===== src/rtl/sr_bank_driver.sv =====
// sr_bank_driver
//   Command-side driver for a bank of WIDTH synchronous SR flip-flops. A target word is
//   accepted over valid/ready, compared against a shadow copy of the bank, and only the
//   differing bits are pulsed (set or reset, never both) for HOLD_CYC cycles. SETTLE_CYC
//   quiet cycles follow, then done pulses for one cycle.
//
// Ports
//   clk        in   clock, rising edge
//   reset      in   synchronous, active-high reset (shared with the SR bank)
//   req_valid  in   request present
//   req_ready  out  driver can accept (high only in idle)
//   req_data   in   target bank value
//   req_clear  in   force target to all-zero, req_data ignored
//   s_out      out  per-bit set commands
//   r_out      out  per-bit reset commands
//   shadow_q   out  driver's copy of the bank's q outputs
//   busy       out  high while driving or settling
//   done       out  1-cycle pulse: command complete (or no-op)
//   nochange   out  1-cycle pulse with done when target equals shadow_q
module sr_bank_driver #(
    parameter int unsigned WIDTH      = 8,
    parameter int unsigned HOLD_CYC   = 2,
    parameter int unsigned SETTLE_CYC = 1
) (
    input  logic             clk,
    input  logic             reset,
    input  logic             req_valid,
    output logic             req_ready,
    input  logic [WIDTH-1:0] req_data,
    input  logic             req_clear,
    output logic [WIDTH-1:0] s_out,
    output logic [WIDTH-1:0] r_out,
    output logic [WIDTH-1:0] shadow_q,
    output logic             busy,
    output logic             done,
    output logic             nochange
);

    localparam int unsigned MaxCyc = (HOLD_CYC > SETTLE_CYC) ? HOLD_CYC : SETTLE_CYC;
    localparam int unsigned CntW   = $clog2(MaxCyc + 1);
    localparam int unsigned HoldInt   = HOLD_CYC - 1;
    localparam int unsigned SettleInt = (SETTLE_CYC == 0) ? 0 : SETTLE_CYC - 1;
    localparam logic [CntW-1:0] HoldLoad   = HoldInt[CntW-1:0];
    localparam logic [CntW-1:0] SettleLoad = SettleInt[CntW-1:0];

    typedef enum logic [1:0] {StIdle, StDrive, StSettle} state_e;

    state_e            state_q, state_d;
    logic [CntW-1:0]   cnt_q, cnt_d;
    logic [WIDTH-1:0]  target_q, target_d;
    logic [WIDTH-1:0]  s_d, r_d, shadow_d;
    logic              busy_d, done_d, nochange_d, ready_d;

    logic              accept;
    logic [WIDTH-1:0]  req_target, set_mask, rst_mask;
    logic              no_diff;

    assign accept     = req_valid & req_ready;
    assign req_target = req_clear ? '0 : req_data;
    // Set and reset masks are disjoint by construction, so "11" can never be issued.
    assign set_mask   = req_target & ~shadow_q;
    assign rst_mask   = ~req_target & shadow_q;
    assign no_diff    = (set_mask == '0) && (rst_mask == '0);

    // State register
    always_ff @(posedge clk) begin
        if (reset) begin
            state_q <= StIdle;
        end else begin
            state_q <= state_d;
        end
    end

    // Next-state logic
    always_comb begin
        state_d = state_q;
        unique case (state_q)
            StIdle: begin
                if (accept && !no_diff) state_d = StDrive;
            end
            StDrive: begin
                if (cnt_q == '0) state_d = (SETTLE_CYC == 0) ? StIdle : StSettle;
            end
            StSettle: begin
                if (cnt_q == '0) state_d = StIdle;
            end
            default: state_d = StIdle;
        endcase
    end

    // Next values of the registered outputs and datapath
    always_comb begin
        s_d        = s_out;
        r_d        = r_out;
        shadow_d   = shadow_q;
        target_d   = target_q;
        cnt_d      = cnt_q;
        done_d     = 1'b0;
        nochange_d = 1'b0;
        unique case (state_q)
            StIdle: begin
                if (accept) begin
                    if (no_diff) begin
                        done_d     = 1'b1;
                        nochange_d = 1'b1;
                    end else begin
                        s_d      = set_mask;
                        r_d      = rst_mask;
                        target_d = req_target;
                        cnt_d    = HoldLoad;
                    end
                end
            end
            StDrive: begin
                if (cnt_q == '0) begin
                    s_d      = '0;
                    r_d      = '0;
                    shadow_d = target_q;
                    if (SETTLE_CYC == 0) done_d = 1'b1;
                    else                 cnt_d  = SettleLoad;
                end else begin
                    cnt_d = cnt_q - 1'b1;
                end
            end
            StSettle: begin
                if (cnt_q == '0) done_d = 1'b1;
                else             cnt_d  = cnt_q - 1'b1;
            end
            default: begin
                s_d = '0;
                r_d = '0;
            end
        endcase
        busy_d  = (state_d != StIdle);
        ready_d = (state_d == StIdle);
    end

    always_ff @(posedge clk) begin
        if (reset) begin
            s_out     <= '0;
            r_out     <= '0;
            shadow_q  <= '0;
            target_q  <= '0;
            cnt_q     <= '0;
            busy      <= 1'b0;
            done      <= 1'b0;
            nochange  <= 1'b0;
            req_ready <= 1'b1;
        end else begin
            s_out     <= s_d;
            r_out     <= r_d;
            shadow_q  <= shadow_d;
            target_q  <= target_d;
            cnt_q     <= cnt_d;
            busy      <= busy_d;
            done      <= done_d;
            nochange  <= nochange_d;
            req_ready <= ready_d;
        end
    end

endmodule

===== config.mk =====
export PLATFORM = asap7
export DESIGN_NAME = sr_bank_driver
export DESIGN_NICKNAME = d
export VERILOG_FILES = /design/src/rtl/sr_bank_driver.sv
export SDC_FILE = /design/constraint.sdc
export NUM_CORES = 1
export LEC_CHECK = 0
export BUFFER_PORTS_ARGS = -buffer_cell BUFx2_ASAP7_75t_R
export CAP_MARGIN = 20
export CORE_MARGIN = 2
export CORE_UTILIZATION = 54
export CORNER = BC
export CTS_CLUSTER_SIZE = 28
export DETAILED_ROUTE_END_ITERATION = 8
export HOLD_SLACK_MARGIN = 8.0
export PLACE_DENSITY = 0.79
export REMOVE_ABC_BUFFERS = 1
export SLEW_MARGIN = 20
export SYNTH_ARGS = -nofsm -noshare
export SYNTH_HDL_FRONTEND = slang
export SYNTH_SLANG_ARGS = --single-unit

===== constraint.sdc =====
# times in ps, capacitances in fF
create_clock -name clk -period 350 [get_ports clk]
set_input_delay 70 -clock clk [delete_from_list [all_inputs] [get_ports clk]]
set_output_delay 70 -clock clk [all_outputs]
set_load 0.5 [all_outputs]

# Yosys cells after proc, flatten, opt, wreduce, memory -nomap -nowiden
# Cells that the tools add are included.
# W data, S select, Z words.
[totals] regBits=40 latchBits=0 ram_bits=0 romBits=0 inputBits=12 elab_cells=61 memories=0
[op_classes] add_sub_neg=1 mul=0 div_mod_pow=0 magnitude_cmp=0 eq_ne=6 shift=0 muxes=21 bitwise=8 n_reduce_logical=15
[op_table] cell="$mux W8" count=6
[op_table] cell="$pmux W8 S3" count=2
[op_table] cell="$and A8 B8 Y8" count=2
[op_table] cell="$logic_not A8 Y1" count=2
[op_table] cell="$not A8 Y8" count=2
[op_table] cell="$mux W2" count=7
[op_table] cell="$pmux W2 S3" count=2
[op_table] cell="$ne A2 B2 Y1 const B" count=4
[op_table] cell="$reduce_and A4 Y1" count=2
[op_table] cell="$logic_not A2 Y1" count=3
[op_table] cell="$mux W1" count=3
[op_table] cell="$not A1 Y1" count=3
[op_table] cell="$reduce_and A3 Y1" count=1
[op_table] cell="$reduce_bool A3 Y1" count=1
[op_table] cell="$eq A2 B1 Y1 const B" count=1
[op_table] cell="$eq A2 B2 Y1 const B" count=1
[op_table] cell="$logic_and A1 B1 Y1" count=2
[op_table] cell="$pmux W1 S2" count=1
[op_table] cell="$reduce_and A2 Y1" count=1
[op_table] cell="$reduce_bool A2 Y1" count=1
[op_table] cell="$reduce_or A2 Y1" count=1
[op_table] cell="$sub A2 B1 Y2 const B" count=1
[op_table] cell="$and A1 B1 Y1" count=1
[op_table] cell="$logic_not A1 Y1" count=1

# Longest topological paths before layout
# Gate-level depths: netlist of the first run.
[depth] word_depth=10 mapped_depth=11 depth_no_buf=7

# Least setup slack after synthesis of the first run
# Ideal clock, no wire load.
[synth_path] kind="in2reg" startpoint="in req_clear" endpoint="reg target_q[0]" setup_time_ps=15.2 arrival_time_ps=255.6 required_time_ps=334.8 path_slack_ps=79.2 cell_stages=11 path_cell_list="BUFx6f -> INVx4 -> BUFx6f -> AND3x1 -> OR4x1 -> OR4x1 -> BUFx6f -> NAND2x2 -> BUFx6f -> AO21x1 -> AND3x2"
[synth_via] elab_chain_cells=7 word_cells_on_any_way=9
[synth_rtl] element="start, declared" line="30" rtl="input logic req_clear,"
[synth_rtl] element="$mux W8 (*)" line="59" rtl="assign req_target = req_clear ? '0 : req_data;"
[synth_rtl] element="$not A8 Y8" line="62" rtl="assign rst_mask = ~req_target & shadow_q;"
[synth_rtl] element="$and A8 B8 Y8" line="62"
[synth_rtl] element="$logic_not A8 Y1" line="63" rtl="assign no_diff = (set_mask == '0) && (rst_mask == '0);"
[synth_rtl] element="$logic_and A1 B1 Y1" line="63"
[synth_rtl] element="$not A1 Y1 (no source line)"
[synth_rtl] element="$reduce_and A3 Y1 (no source line)"
[synth_rtl] element="end signal, assigned" line="153" rtl="target_q <= target_d;"
[synth_rtl] element="end, declared" line="50" rtl="logic [WIDTH-1:0] target_q, target_d;"
# Mark *: on every way between the ends. The rest lies on a longest branch, timed or not.
# A chain may end at the register's enable or synchronous reset.

# Worst setup path in the final report of the first run
[layout_path] startpoint="in req_clear" endpoint="reg r_out[0]"
[layout_via] elab_chain_cells=7 word_cells_on_any_way=12
[layout_rtl] element="$mux W8 (*)" line="59"
[layout_rtl] element="$not A8 Y8" line="62"
[layout_rtl] element="$and A8 B8 Y8" line="62"
[layout_rtl] element="$logic_not A8 Y1" line="63"
[layout_rtl] element="$logic_and A1 B1 Y1" line="63"
[layout_rtl] element="$ne A2 B2 Y1 (no source line)"
[layout_rtl] element="$reduce_and A4 Y1 (no source line)"
[layout_rtl] element="end signal, assigned" line="151" rtl="r_out <= r_d;"
[layout_rtl] element="end, declared" line="32" rtl="output logic [WIDTH-1:0] r_out,"
# Mark *: on every way between the ends. The rest lies on a longest branch, timed or not. The select of a mux whose other input is x is not followed.

==> results.py, run 1 <==
metrics = {
    "power": {
        "p_leak_nw": 21.3,
        "power_density_nw_per_um2": 13200,
        "ir_worst_vdd_mv": 2.48,
    },
    "final_layout": {
        "layout_commonest_cell": "INVx1",
        "final_net_count": 298,
        "drive_gt1_share_pct": 37.1,
        "stdcell_area_um2": 34.6,
        "antenna_cells": 0,
        "area_delta_synth_final_pct": 11.9,
        "layout.cells.most_common_list": "INVx1 (46), BUFx2 (44), DFFHQNx1 (40)",
        "finalCoreUtilization_pct": 63.2,
    },
    "critical_path": {
        "critPathKind": "primary input to flop",
        "r2r-start": "shadow_q[7]$_SDFFE_PP0P_",
        "cp_max_fo": 23,
        "critPathRequiredTime_ps": 387,
        "cp-start-kind": "primary input",
        "cp_data_arrival_time_ps": 294,
        "endpoint_kind": "flop",
        "cp-startpoint": "req_clear",
    },
    "routing": {
        "routed_wl_um": 586,
        "drc": 0,
        "wl_m4_um": 53,
        "drtAntennaViolNets": 0,
        "wl_m2_um": 229,
        "dr.pass1.iters": 3,
        "vias": 2198,
        "wire_per_inst_um": 1.72,
        "drt-initial-drc-count": 80,
        "viasPerCell": 6.46,
        "wl_m3_um": 279,
    },
    "floorplan": {
        "initial_core_util_pct": 56.5,
        "die_h_um": 11.6,
        "rows": 27,
        "pin_count": 40,
        "core-area_um2": 54.7,
        "die_area_um2": 134,
        "die_width_um": 11.6,
    },
    "global_route": {
        "grt_pass1_vias": 2076,
        "grt_max_degree": 26,
        "grt_pass1_wl_um": 950,
        "grt_overflow": 0,
        "track_usage_pct": 5.34,
    },
    "synthesis": {
        "ys_async_sr_fraction_pct": 0,
        "netlist.area_leader.share_pct": 37.7,
        "synth.distinct_cells": 31,
        "yosys_warnings": 1,
        "ys.flop_type": "DFFHQNx1",
        "synth-seq-area-share_pct": 37.7,
        "ys_ff_latch": 40,
        "syn_inst": 255,
        "synth_area_um2": 30.9,
        "synth_top_cell_by_area": "DFFHQNx1",
        "netlist_top_cells_area": "DFFHQNx1 (38%), OA211x2 (6.8%), INVx1 (6.5%), NAND2x1 (5.7%), AND2x2 (5.4%)",
        "syn_avg_cell_area_um2": 0.121,
    },
    "clocking": {
        "cts-resized-gates": 0,
        "cts_hold_buf": 0,
        "cts_tree": "done",
        "numCtsBuffers": 5,
        "cts_root_buffer": "BUFx2",
        "cts.path.max_buffers": 2,
        "post-cts-setup-buffers": 0,
        "clock_latency_ps": 39,
        "clkSlewWorstSetupHoldPaths_ps": 26,
        "clkSinkCount": 40,
        "cts_max_level": 2,
    },
    "placement": {
        "port_buffers": 39,
        "gp_congestion": 0.551,
        "hpwlAfterDp_um": 453,
        "dp_slack_ps": 50.1,
        "place_area_um2": 34.0,
    },
    "timing": {
        "period_share_pct": 73.4,
        "min_period_ps": 257,
        "skew_ps": 3.90,
        "setup_tns_ps": 0,
        "layout_setup_ws_ps": 92.9,
        "finalSetupViolCount": 0,
        "slew_viol_final": 0,
        "max_freq_ghz": 3.89,
        "hold_viol_final": 0,
        "tightestPinTransition_ps": 110,
        "slew_headroom_pct": 65.8,
        "rsz0062_at_grt": "false",
    },
    "run": {
        "maxCapViolations": 0,
    },
    "worst_hold_path": {
        "holdCritStartpoint": "cnt_q[0]$_SDFFE_PP0P_",
        "hp-class": "flop to flop",
    },
    "run_status": {
        "status": "complete, no violations",
    },
}
==> layout make-up <==
class                   instances  area (µm²)
inverters                      48        2.16
fillers                       325        20.1
flip-flops and latches         40        11.7
repair buffers                 41        3.08
well taps                      54        1.57
multi-input cells             150        15.5
clock buffers                   7       0.598
==> synthesized netlist by cell type, types with 3 or more instances <==
library cell and number:
OR3x1 10, INVx1 46, BUFx6f 4, OR2x2 9, OA21x2 4, AOI21x1 14, NOR2x1 3, OAI22x1 7
DFFHQNx1 40, NAND2x1 20, OA211x2 18, AO21x1 15, OR4x1 8, AND2x2 19, BUFx2 11, AND3x1 6
==> critical path: stages <==
cell,delay [ps]
BUFx2,22
INVx4,19
AND2x2,25
AO222x2,34
OR4x1,35
NAND2x2,31
BUFx6f,25
OAI22x1,9
AND2x2,18
==> sequential cells by signal (all words and copies together) (netlist names) <==
register   flops
state_q        2
s_out          8
cnt_q          2
nochange       1
req_ready      1
busy           1
r_out          8
shadow_q       8
done           1
target_q       8
==> path summary, 6_finish.rpt <==
| kind | end | slack, ps | depth (start not counted) |
|---|---|---|---|
| worst max register to register | r_out[0]$_SDFFE_PP0P_ | 103 | 8 |
| worst min-delay path | cnt_q[0]$_SDFFE_PP0P_ | 47 | 1 |
| worst max-delay path | r_out[0]$_SDFFE_PP0P_ | 93 | 9 |
| worst min register to register | cnt_q[0]$_SDFFE_PP0P_ | 47 | 1 |
==> routing by layer <==
| layer | share of wire, % | up-vias | global-route usage, % |
|---|---|---|---|
| M6 | 0 | 2 | 0 |
| M7 | 0 | - | 0 |
| M4 | 9.0 | 27 | 2.45 |
| M1 | - | 905 | - |
| M5 | 4.1 | 2 | 1.70 |
| M2 | 39 | 1155 | 11.3 |
| M3 | 48 | 107 | 10.6 |
==> report_power, final <==
| group | total, mW | switching, mW | internal, mW |
|---|---|---|---|
| sequential | 0.218 | 0.0165 | 0.202 |
| combinational | 0.150 | 0.0782 | 0.0723 |
| clock | 0.0879 | 0.0548 | 0.0331 |
==> kinds of logic after synthesis <==
| logic type | after synthesis | synth area share (%) |
|---|---|---|
| and+or+nand+nor | 83 | 24.9 |
| buffers and inverters | 65 | 12.0 |
| AOI/OAI and AO/OA | 64 | 23.8 |
| DFF | 40 | 37.7 |
| xor gates and xnor gates | 3 | 1.56 |
==> stage by stage <==
step / cells / power, mW / hold WS, ps
6_report: 340 / 0.456 / 46.9
5_1_grt: 340 / 0.470 / 49.6
4_1_cts: 340 / 0.457 / 47.5
3_5_place_dp: 333 / 0.376 / 45.9
3_3_place_gp: 333 / 0.375 / 44.4
2_1_floorplan: 238 / 0.340 / 42.7
(Power assumes the default switching activity.)
==> inputs of run 2 (changes only) <==
Settings changed: ABC_AREA set to 1, CORE_UTILIZATION 54 to 52.
Clock period 350 ps to 230 ps, I/O delays scaled along.
==> results.py, run 2 <==
metrics = {
    "synthesis": {
        "synthAdderAreaFrac_pct": 0,
        "synth_comb_area_leader": "compound AO/OA/AOI/OAI gates",
        "synth_area_um2": 34.2,
        "synth_commonest_cells": "INVx1 (45), AOI21x1 (40), DFFHQNx1 (40), NAND2x1 (32), OAI21x1 (27)",
        "yosysMostFrequentCell": "INVx1",
        "netlist.area_leader.share_pct": 34.1,
        "ys.flop_type": "DFFHQNx1",
        "synth_compound_area_share_pct": 29.4,
        "ys_async_sr_fraction_pct": 0,
        "netlist_top_cells_area": "DFFHQNx1 (34%), AOI21x1 (14%), OAI21x1 (9.2%), NAND2x1 (8.2%), NOR2x1 (5.9%)",
        "synth_top_cell_by_area": "DFFHQNx1",
        "synthSimpleGateAreaFrac_pct": 23.4,
        "synth-xor-area-share_pct": 0.980,
        "synth-seq-area-share_pct": 34.1,
        "syn_inst": 279,
        "synth.distinct_cells": 26,
        "syn_avg_cell_area_um2": 0.123,
        "yosys_warnings": 1,
        "ys_ff_latch": 40,
    },
    "clocking": {
        "numCtsBuffers": 5,
        "cts_root_buffer": "BUFx2",
        "cts-resized-gates": 0,
        "cts_hold_buf": 0,
        "clkSinkCount": 40,
        "cts.path.max_buffers": 2,
        "post-cts-setup-buffers": 0,
        "cts_max_level": 2,
        "clock_latency_ps": 40,
        "clkSlewWorstSetupHoldPaths_ps": 28,
        "cts_tree": "done",
    },
    "timing": {
        "min_period_ps": 214,
        "rsz0062_at_grt": "false",
        "setup_tns_ps": 0,
        "skew_ps": 4.17,
        "finalSetupViolCount": 0,
        "slew_headroom_pct": 79.1,
        "hold_viol_final": 0,
        "hold_slack_ps": 30.1,
        "tightestPinTransition_ps": 66.9,
        "period_share_pct": 92.9,
        "max_freq_ghz": 4.68,
        "slew_viol_final": 0,
    },
    "routing": {
        "dr.pass1.iters": 3,
        "viasPerCell": 5.74,
        "drtAntennaViolNets": 0,
        "drc": 0,
        "drt-initial-drc-count": 74,
        "wire_per_inst_um": 1.50,
        "routed_wl_um": 595,
        "vias": 2278,
    },
    "final_layout": {
        "drive_gt1_share_pct": 33.0,
        "antenna_cells": 0,
        "area_delta_synth_final_pct": 17.3,
        "stdcell_area_um2": 40.1,
        "layout.cells.most_common_list": "INVx1 (45), BUFx2 (44), AOI21x1 (40), DFFHQNx1 (40), NAND2x1 (32)",
        "multiInputGateArea_um2": 18.4,
        "layout_commonest_cell": "INVx1",
        "regArea_um2": 11.7,
        "fillCellCount": 371,
        "final_net_count": 350,
    },
    "critical_path": {
        "cp_data_arrival_time_ps": 241,
        "critPathMaxStageDelay_ps": 53,
        "cpMaxStageDelayCell": "DFFHQNx1",
        "reg2regPathDepth": 11,
        "endpoint_kind": "flop",
        "critPathRequiredTime_ps": 257,
        "critPathKind": "flop to flop",
        "cp-start-kind": "flop",
        "crit_path_cell_trace": "INVx1, NOR2x1, NOR2x1, NAND2x1, NOR2x2, NAND2x2, BUFx3, AOI21x1, BUFx6f, OAI21x1, AOI21x1",
        "cp_max_fo": 15,
    },
    "floorplan": {
        "core-area_um2": 63.0,
        "die_width_um": 12.1,
        "die_area_um2": 147,
        "pin_count": 40,
        "initial_core_util_pct": 54.3,
        "rows": 29,
        "die_h_um": 12.1,
    },
    "worst_hold_path": {
        "whs_path_depth": 2,
        "hp-class": "primary input to flop",
    },
    "power": {
        "p_leak_nw": 24.8,
        "ir_worst_vdd_mv": 4.19,
        "power_density_nw_per_um2": 19200,
    },
    "run": {
        "maxCapViolations": 0,
    },
    "global_route": {
        "grt_overflow": 0,
        "grt_max_degree": 17,
        "grt_pass1_vias": 2241,
        "track_usage_pct": 5.15,
        "grt_pass1_wl_mm": 1.01,
    },
    "placement": {
        "place_area_um2": 39.5,
        "gp_congestion": 0.540,
        "port_buffers": 39,
        "hpwlAfterDp_um": 500,
    },
    "run_status": {
        "status": "complete, no violations",
    },
}
[run 2: cell count changes after synthesis, moves of 10 or more]
| cell | before | now |
|---|---|---|
| OA211x2 | 18 | 0 |
| NOR2x1 | 3 | 23 |
| OR3x1 | 10 | 0 |
| OAI21x1 | 0 | 27 |
| AND2x2 | 19 | 6 |
| NAND2x1 | 20 | 32 |
| AOI21x1 | 14 | 40 |
[run 2: worst paths after layout]
kind / to / startpoint / slack [ps]
setup / recovery: r_out[3]$_SDFFE_PP0P_ / shadow_q[3]$_SDFFE_PP0P_ / 16
hold / removal: r_out[4]$_SDFFE_PP0P_ / reset / 30
setup reg to reg: r_out[3]$_SDFFE_PP0P_ / shadow_q[3]$_SDFFE_PP0P_ / 16
hold reg to reg: shadow_q[5]$_SDFFE_PP0P_ / shadow_q[5]$_SDFFE_PP0P_ / 41
[run 2: kinds of logic after synthesis]
family          count (synthesis)
xor+xnor                        2
simple gates                   81
compound gates                 90
flops                          40
buf+inv                        66
[run 2: where the power goes]
part	total (mW)	internal, mW	switching, mW
Sequential	0.340	0.312	0.0270
Clock	0.130	0.0370	0.0926
Combinational	0.302	0.126	0.176
Total	0.771	0.475	0.296
[run 2: metal layers]
metal  global-route usage (%)  vias up  wire [µm]
M4                       1.69       29         36
M5                       2.04        0         30
M2                       11.0     1183        239
M3                       10.3       80        289
M6                          0        0          0
M7                          0        -          0
M1                          -      986          -
[run 2: worst max-delay path, delay by kind of cell, from the launching register on]
family,cells,cell delay (ps)
AO/OA/AOI/OAI,3,31
buffers and inverters,3,55
flip-flops,1,53
AND/OR/NAND/NOR,5,57
[run 2: layout make-up]
type	instances	area share [%]
multi-input cells	173	45.8
flip-flops and latches	40	29.1
repair buffers	68	13.7
inverters	50	5.74
well taps	58	4.22
clock buffers	5	0.908
clock inverters	3	0.545
[run 2: stage by stage]
step,instances,total power [mW],worst slack (ps),util (%)
6_report,397,0.771,16.3,63.7
5_1_grt,397,0.799,8.64,63.7
4_1_cts,397,0.775,17.2,63.7
3_5_place_dp,389,0.654,-5.61,62.8
3_3_place_gp,389,0.651,-2.92,62.8
2_1_floorplan,263,0.565,-24.5,-
==> inputs of run 3 (changes only) <==
Settings changed: BUFFER_PORTS_ARGS -buffer_cell BUFx2_ASAP7_75t_R to not set, CORE_UTILIZATION 52 to 54, DONT_BUFFER_PORTS set to 1, PLACE_DENSITY 0.79 to 0.75.
==> results.py, run 3 (same netlist as run 2, synthesis figures left out) <==
metrics = {
    "global_route": {
        "grt_pass1_vias": 1953,
        "track_usage_pct": 5.19,
        "grt_overflow": 0,
        "grt_max_degree": 21,
        "grt_pass1_wl_um": 942,
    },
    "clocking": {
        "cts_root_buffer": "BUFx2",
        "numCtsBuffers": 5,
        "clkSlewWorstSetupHoldPaths_ps": 28,
        "cts.path.max_buffers": 2,
        "clock_latency_ps": 40,
        "clkSinkCount": 40,
        "cts_tree": "done",
        "cts-resized-gates": 0,
        "cts_max_level": 2,
    },
    "final_layout": {
        "multiInputGateArea_um2": 18.4,
        "regArea_um2": 11.7,
        "drive_gt1_share_pct": 18.9,
        "fillCellCount": 356,
        "final_net_count": 291,
        "area_delta_synth_final_pct": 4.09,
        "layout.cells.most_common_list": "INVx1 (45), AOI21x1 (40), DFFHQNx1 (40)",
        "layout_commonest_cell": "INVx1",
        "antenna_cells": 0,
        "stdcell_area_um2": 35.6,
        "final_cells": 336,
    },
    "timing": {
        "min_period_ps": 221,
        "skew_ps": 4.00,
        "setup_tns_ps": 0,
        "tightestPinTransition_ps": 83.0,
        "slew_viol_final": 0,
        "rsz0062_at_grt": "false",
        "slew_headroom_pct": 74.1,
        "max_freq_ghz": 4.53,
        "hold_viol_final": 0,
        "finalSetupViolCount": 0,
        "period_share_pct": 96.0,
        "hold_slack_ps": 12.7,
    },
    "critical_path": {
        "endpoint_kind": "flop",
        "critPathMaxStageDelay_ps": 55,
        "cp_data_arrival_time_ps": 248,
        "cp-start-kind": "flop",
        "path_delay_family": "simple AND/OR/NAND/NOR gates",
        "crit_path_cell_trace": "INVx1, NOR2x1, NOR2x1, NAND2x1, NOR2x2, NAND2x2, NAND2x1, BUFx6f, OR2x2, AOI21x1",
        "cp_max_fo": 20,
        "worst-path-buf-inv": 2,
        "cpMaxStageDelayCell": "DFFHQNx1",
        "critPathKind": "flop to flop",
        "critPathRequiredTime_ps": 257,
    },
    "routing": {
        "wire_per_inst_um": 1.71,
        "drc": 0,
        "viasPerCell": 6.12,
        "dr.pass1.iters": 2,
        "vias": 2057,
        "routed_wl_um": 576,
        "drt-initial-drc-count": 64,
        "drtAntennaViolNets": 0,
    },
    "floorplan": {
        "die_width_um": 12.0,
        "rows": 28,
        "die_h_um": 12.0,
        "initial_core_util_pct": 57.4,
        "core-area_um2": 59.6,
        "die_area_um2": 143,
        "pin_count": 40,
    },
    "power": {
        "power_density_nw_per_um2": 21000,
        "ir_worst_vdd_mv": 4.13,
        "p_leak_nw": 21.1,
        "power_mw": 0.749,
    },
    "placement": {
        "port_buffers": 0,
        "place_area_um2": 34.8,
        "hpwlAfterDp_um": 471,
        "gp_congestion": 0.546,
        "dp_cells": 327,
    },
    "run": {
        "maxCapViolations": 0,
    },
    "worst_hold_path": {
        "hp-class": "primary input to flop",
    },
    "run_status": {
        "status": "complete, no violations",
    },
}
run 3: changes by cell type in the layout (fill, tap and decap cells not counted), sizes merged:
cell	previous run	this run
INV	53	51
BUF	73	16
run 3: final timing paths:
| path | startpoint | slack (ps) | end | cells after the start |
|---|---|---|---|---|
| setup reg to reg | shadow_q[3]$_SDFFE_PP0P_ | 9 | r_out[4]$_SDFFE_PP0P_ | 10 |
| hold reg to reg | shadow_q[5]$_SDFFE_PP0P_ | 41 | shadow_q[5]$_SDFFE_PP0P_ | 1 |
| setup / recovery | shadow_q[3]$_SDFFE_PP0P_ | 9 | r_out[4]$_SDFFE_PP0P_ | 10 |
| hold / removal | reset | 13 | target_q[4]$_SDFFE_PP0P_ | 2 |
run 3: through the flow:
stage | util [%] | setup WS (ps)
floorplan | - | -24.5
global placement | 58.4 | 16.9
detailed placement | 58.4 | 13.9
CTS | 59.8 | 14.9
global route | 59.8 | 2.82
finish | 59.8 | 9.11
run 3: per-layer routing:
layer | global-route usage [%] | share of wire (%) | vias up | routed length [µm]
M1 | - | - | 869 | -
M2 | 11.7 | 40 | 1070 | 229
M3 | 9.27 | 44 | 86 | 254
M4 | 2.31 | 9.0 | 32 | 52
M5 | 2.29 | 6.8 | 0 | 39
M6 | 0 | 0 | 0 | 0
M7 | 0 | 0 | - | 0
run 3: layout make-up:
type,count,share of cell area [%]
sequential,40,32.7
clock inverter,1,0.205
clock buffer,7,1.88
timing repair buffer,9,2.50
multi-input combinational,173,51.6
inverter,50,6.47
tap,56,4.58
run 3: repair_timing:
item                                   CTS  global route
setup endpoints to repair                0             0
endpoints found under the hold margin   18             0
setup buffers                            0             0
hold buffers                             1             0
run 3: where the power goes:
group / switching, mW / leakage (nW) / internal (mW)
Sequential: 0.0268 / 6.52 / 0.312
Clock: 0.0866 / 0.538 / 0.0667
Combinational: 0.161 / 14.1 / 0.0952
Total: 0.275 / 21.1 / 0.474
